<file path="config.mk">
export PLATFORM = asap7
export DESIGN_NAME = key_debounce
export DESIGN_NICKNAME = d
export VERILOG_FILES = /design/src/rtl/key_debounce.sv
export SDC_FILE = /design/constraint.sdc
export NUM_CORES = 1
export LEC_CHECK = 0
export BUFFER_PORTS_ARGS = -buffer_cell BUFx2_ASAP7_75t_R
export CAP_MARGIN = 15
export CORE_AREA = 1 1 12.3 12.5
export CORNER = BC
export DETAILED_ROUTE_END_ITERATION = 6
export DIE_AREA = 0 0 13.3 13.5
export HOLD_SLACK_MARGIN = 12.0
export RECOVER_POWER = 50
export SETUP_SLACK_MARGIN = 2.0
export SYNTH_ARGS = -nofsm -noshare
export SYNTH_HDL_FRONTEND = slang
export SYNTH_SLANG_ARGS = --single-unit
</file>
<file path="constraint.sdc">
# times in ps, capacitances in fF
create_clock -name SYSCLK -period 245 [get_ports SYSCLK]
set_input_delay 24.5 -clock SYSCLK [delete_from_list [all_inputs] [get_ports SYSCLK]]
set_output_delay 24.5 -clock SYSCLK [all_outputs]
set_load 1 [all_outputs]
</file>
<file path="src/rtl/key_debounce.sv">
// Push-button conditioner: 2-flop synchronizer, debounce FSM, and press/long-press pulse generation.
// SEL pulses once per accepted press; LONG_PRESS pulses once per press after a long hold.
module key_debounce #(
  parameter int DEBOUNCE_CNT = 2000000,
  parameter int LONG_CNT     = 200000000
) (
  input  logic SYSCLK,
  input  logic RST_N,
  input  logic KEY_IN,
  output logic SEL,
  output logic KEY_LEVEL,
  output logic LONG_PRESS
);

  // state        | meaning
  // IDLE         | debounced level low, waiting for key_s to rise
  // PRESS_WAIT   | key_s high, counting stable cycles before accepting the press
  // PRESSED      | debounced level high, hold counter running toward long press
  // RELEASE_WAIT | key_s low, counting stable cycles before accepting the release
  typedef enum logic [1:0] {
    IDLE         = 2'd0,
    PRESS_WAIT   = 2'd1,
    PRESSED      = 2'd2,
    RELEASE_WAIT = 2'd3
  } state_t;

  localparam logic [27:0] DB_LAST   = 28'(DEBOUNCE_CNT - 1);
  localparam logic [27:0] LONG_LAST = 28'(LONG_CNT - 1);

  logic [1:0]  sync_q, sync_d;
  state_t      state_q, state_d;
  logic [27:0] dcnt_q, dcnt_d;
  logic [27:0] hold_q, hold_d;
  logic        fired_q, fired_d;
  logic        sel_q, sel_d;
  logic        level_q, level_d;
  logic        long_q, long_d;
  logic        key_s;

  assign key_s  = sync_q[1];
  assign sync_d = {sync_q[0], KEY_IN};

  always_comb begin
    state_d = state_q;
    dcnt_d  = dcnt_q;
    hold_d  = hold_q;
    fired_d = fired_q;
    level_d = level_q;
    sel_d   = 1'b0;
    long_d  = 1'b0;
    case (state_q)
      IDLE: begin
        if (key_s) begin
          state_d = PRESS_WAIT;
          dcnt_d  = '0;
        end
      end
      PRESS_WAIT: begin
        if (!key_s) begin
          state_d = IDLE;
        end else if (dcnt_q == DB_LAST) begin
          state_d = PRESSED;
          sel_d   = 1'b1;
          level_d = 1'b1;
          hold_d  = '0;
          fired_d = 1'b0;
        end else begin
          dcnt_d = dcnt_q + 28'd1;
        end
      end
      PRESSED: begin
        // fired flag guarantees a single long-press pulse per press, even across release glitches
        if ((hold_q == LONG_LAST) && !fired_q) begin
          long_d  = 1'b1;
          fired_d = 1'b1;
        end
        if (!key_s) begin
          state_d = RELEASE_WAIT;
          dcnt_d  = '0;
        end else if (hold_q != LONG_LAST) begin
          hold_d = hold_q + 28'd1;
        end
      end
      RELEASE_WAIT: begin
        if (key_s) begin
          state_d = PRESSED;
        end else if (dcnt_q == DB_LAST) begin
          state_d = IDLE;
          level_d = 1'b0;
        end else begin
          dcnt_d = dcnt_q + 28'd1;
        end
      end
      default: begin
        state_d = IDLE;
      end
    endcase
  end

  always_ff @(posedge SYSCLK or negedge RST_N) begin
    if (!RST_N) begin
      sync_q  <= '0;
      state_q <= IDLE;
      dcnt_q  <= '0;
      hold_q  <= '0;
      fired_q <= 1'b0;
      sel_q   <= 1'b0;
      level_q <= 1'b0;
      long_q  <= 1'b0;
    end else begin
      sync_q  <= sync_d;
      state_q <= state_d;
      dcnt_q  <= dcnt_d;
      hold_q  <= hold_d;
      fired_q <= fired_d;
      sel_q   <= sel_d;
      level_q <= level_d;
      long_q  <= long_d;
    end
  end

  assign SEL        = sel_q;
  assign KEY_LEVEL  = level_q;
  assign LONG_PRESS = long_q;

endmodule

</file>
==> flow_summary.json <==
{
  "setup-violations-final": 0,
  "timing.final.crit_period_ps": 238,
  "crit_chain": "OR5x1 > OR4x1 > OR4x2 > NAND2x2 > BUFx6f > BUFx3 > AOI21x1 > OAI21x1",
  "antenna_cells": 0,
  "setup-tns-final_ps": 0,
  "timing.final.hold_violations": 0,
  "setup.reg_to_reg.worst_slack_ps": 7,
  "endpoint_kind": "flop",
  "clock_root_cell": "BUFx4_ASAP7_75t_R",
  "initial_utilization_pct": 43.9,
  "cp_data_required_time_ps": 278,
  "floorplan.die.width_um": 13.3,
  "cts-htree-levels": 3,
  "multi_input_area_um2": 28.4,
  "fin_worst_skew_ps": 2.84,
  "die-area_um2": 180,
  "max_clock_freq_mhz": 4210,
  "layout.cells.non_filler": 615,
  "max_stage_delay_ps": 44,
  "cp-endpoint": "hold_q[2]$_DFFE_PN0P_",
  "utilization_pct": 52.9,
  "area.growth.synth_to_final_pct": 20.4,
  "yosys_warnings": 1,
  "floorplan_row_count": 42,
  "grt_pass1_vias": 4009,
  "total_leakage_power_nw": 37.7,
  "regArea_um2": 24.3,
  "cts_inserted_buffers": 9,
  "worst-r2r-cell-count": 8,
  "yosysUniqueCellTypes": 31,
  "layout.filler_cells": 707,
  "final_layout_size_suffix_gt1_share_pct": 26.7,
  "timing_worst_setup_path_type": "flop to flop",
  "drtPass1Iterations": 3,
  "critical_path.top_delay_family": "simple AND/OR/NAND/NOR gates",
  "syn-cell-area_um2": 55.9,
  "grt_remaining_overflow": 0,
  "slowest_cell_on_crit_path": "DFFASRHQNx1_ASAP7_75t_R",
  "grt_setup_unrepaired": "yes",
  "outcome": "finished, final reports clean",
  "viasPerCell": 6.88,
  "insertion_delay_ps": 46,
  "wl_per_cell_um": 1.81,
  "pin_count": 6,
  "startpoint_type_of_the_worst_setup_path": "flop",
  "crit_path_start": "hold_q[0]$_DFFE_PN0P_",
  "wl_m2_um": 425,
  "clkTransAtPathRegs_ps": 15,
  "maxCapViolations": 0,
  "peakVddDrop_mv": 4.63,
  "crit-reg2reg-launch": "hold_q[0]$_DFFE_PN0P_",
  "grt.total_usage_pct": 7.88,
  "drt_drc_violations_left": 0,
  "crit_cells": 8,
  "fp.dieH_um": 13.5,
  "worst-slew-pin-transition_ps": 120,
  "port-buffer-count": 5,
  "power.density_cell_area_nw_per_um2": 8870,
  "regToRegEndpoint": "hold_q[2]$_DFFE_PN0P_",
  "cts_tree": "built",
  "dp.cells": 589,
  "worst-path-max-fanout": 8,
  "cp.arrival_ps": 270,
  "worstHoldPathType": "input pin to flop",
  "synth-seq-cells": 64,
  "total_vias_in_the_final_route": 4231,
  "grt_pass1_wl_mm": 1.84,
  "drv_slew": 0,
  "fin_crit_sh_pct": 97.0,
  "number_of_instances_in_the_synthesized_netlist": 406,
  "final_net_count": 531,
  "antenna_violating_nets_post_route": 0,
  "coreArea_um2": 127,
  "clock_sinks": 64,
  "drt_iter0_markers": 111,
  "maxSlewHeadroom_pct": 62.4,
  "gp_routability_congestion": 0.523,
  "fin_total_pwr_mw": 0.597,
  "totalWireLength_mm": 1.11,
  "bufs_and_invs_on_worst_path": 2,
  "grt_start_max_net_pins": 39,
  "m3_length_um": 611,
  "max-clock-path-buffers": 2,
  "synth_seq_area_share_pct": 43.4,
  "dp.final_hpwl_um": 808,
  "wl_m4_um": 56,
  "syn_area_per_cell_um2": 0.138
}
[sequential cells by signal, summed over array words and instances, names as in the netlist]
signal and cells:
KEY_LEVEL 1, LONG_PRESS 1, SEL 1, dcnt_q 28
fired_q 1, hold_q 28, state_q 2, sync_q 2
[power by group]
group | internal (mW) | switching [mW] | total (mW) | leakage, nW
sequential | 0.233 | 0.00492 | 0.238 | 6.45
clock | 0.152 | 0.134 | 0.286 | 1.23
combinational | 0.0278 | 0.0449 | 0.0727 | 30.1
[layout by cell type, fill, tap and decap left out, drive strengths merged]
| cell type | count |
|---|---|
| XNOR2 | 6 |
| XOR2 | 2 |
| AOI21 | 9 |
| AND4 | 4 |
| OA21 | 12 |
| AO22 | 4 |
| OR3 | 39 |
| OR4 | 24 |
| NAND2 | 25 |
| AO32 | 5 |
| NOR3 | 1 |
| OA31 | 1 |
| OA211 | 7 |
| OR5 | 12 |
| BUF | 80 |
| AOI211 | 1 |
| INV | 44 |
| AND3 | 16 |
| AOI22 | 5 |
| OAI22 | 1 |
| AO21 | 36 |
| DFFASRHQN | 64 |
| AND2 | 8 |
| NOR2 | 14 |
| TIEHI | 64 |
| OR2 | 20 |
| OAI21 | 27 |
[metal layers]
| layer | vias up | share of wire [%] | GRT usage, % |
|---|---|---|---|
| M1 | 1621 | - | - |
| M2 | 2416 | 38 | 17.0 |
| M3 | 172 | 55 | 17.6 |
| M4 | 22 | 5.0 | 1.32 |
| M5 | 0 | 1.8 | 2.35 |
| M6 | 0 | 0 | 0 |
| M7 | - | 0 | 0 |
[tightest hold or removal path: stages]
cell	delay [ps]
BUFx2_ASAP7_75t_R	10
BUFx2_ASAP7_75t_R	12
BUFx2_ASAP7_75t_R	12
BUFx2_ASAP7_75t_R	12
BUFx2_ASAP7_75t_R	12
[kinds of logic after synthesis]
| logic type | share of synthesized area, % |
|---|---|
| DFF | 43.4 |
| buffers and inverters | 6.18 |
| other | 0.0782 |
| xor gates and xnor gates | 2.29 |
| AOI/OAI and AO/OA | 21.0 |
| and+or+nand+nor | 27.1 |
[per-stage QoR]
step	instance area, um^2	worst slack, ps	hold slack (ps)
floorplan	58.9	-6.19	7.60
global placement	64.7	3.11	25.8
detailed placement	64.7	0.950	26.0
CTS	67.0	4.11	17.3
global route	67.3	0.406	23.7
finish	67.3	7.31	24.3
[cells in the mapped netlist (all sizes together)]
master	count	area [um^2]
XNOR2	6	0.962
AND2	8	0.700
AND3	16	1.40
AOI22	5	0.729
OA31	1	0.219
OAI21	27	3.15
AOI211	1	0.175
AO21	36	3.15
OA211	7	0.816
NOR2	14	1.22
AOI21	9	1.05
OR4	24	2.46
AO22	4	0.525
OA21	12	1.22
TIEHI	1	0.0437
XOR2	2	0.321
AO32	5	0.583
OR5	12	1.40
NAND2	24	2.22
OR2	20	1.75
AND4	4	0.408
OR3	39	3.41
BUF	19	1.53
OAI22	1	0.146
NOR3	1	0.160
DFFASRHQN	64	24.3
INV	44	1.92
[worst min-delay path by stage]
stage          cells after the start  slack, ps  startpoint                endpoint
2_1_floorplan                      0          8       RST_N   KEY_LEVEL$_DFFE_PN0P_
3_5_place_dp                       1         26      KEY_IN     sync_q[0]$_DFF_PN0_
6_report                           5         24      KEY_IN     sync_q[0]$_DFF_PN0_
3_3_place_gp                       1         26      KEY_IN     sync_q[0]$_DFF_PN0_
4_1_cts                            4         17       RST_N  hold_q[24]$_DFFE_PN0P_
5_1_grt                            5         24      KEY_IN     sync_q[0]$_DFF_PN0_
[area by class of cell]
cell class,instances,share of cell area [%]
Inverter,44,2.86
Tie cell,64,4.16
Sequential cell,64,36.0
Timing Repair Buffer,66,8.81
Tap cell,84,3.64
Clock buffer,14,2.36
Multi-Input combinational cell,279,42.1
[timing repair]
item / in CTS / in global routing
endpoints found under the setup margin: 4 / 5
pin swaps: 0 / 4
endpoints found under the hold margin: 27 / 0
hold buffers: 7 / 0
setup buffers: 2 / 2
gates cloned: 0 / 1
resized for setup: 0 / 0
(Power assumes the default switching activity.)
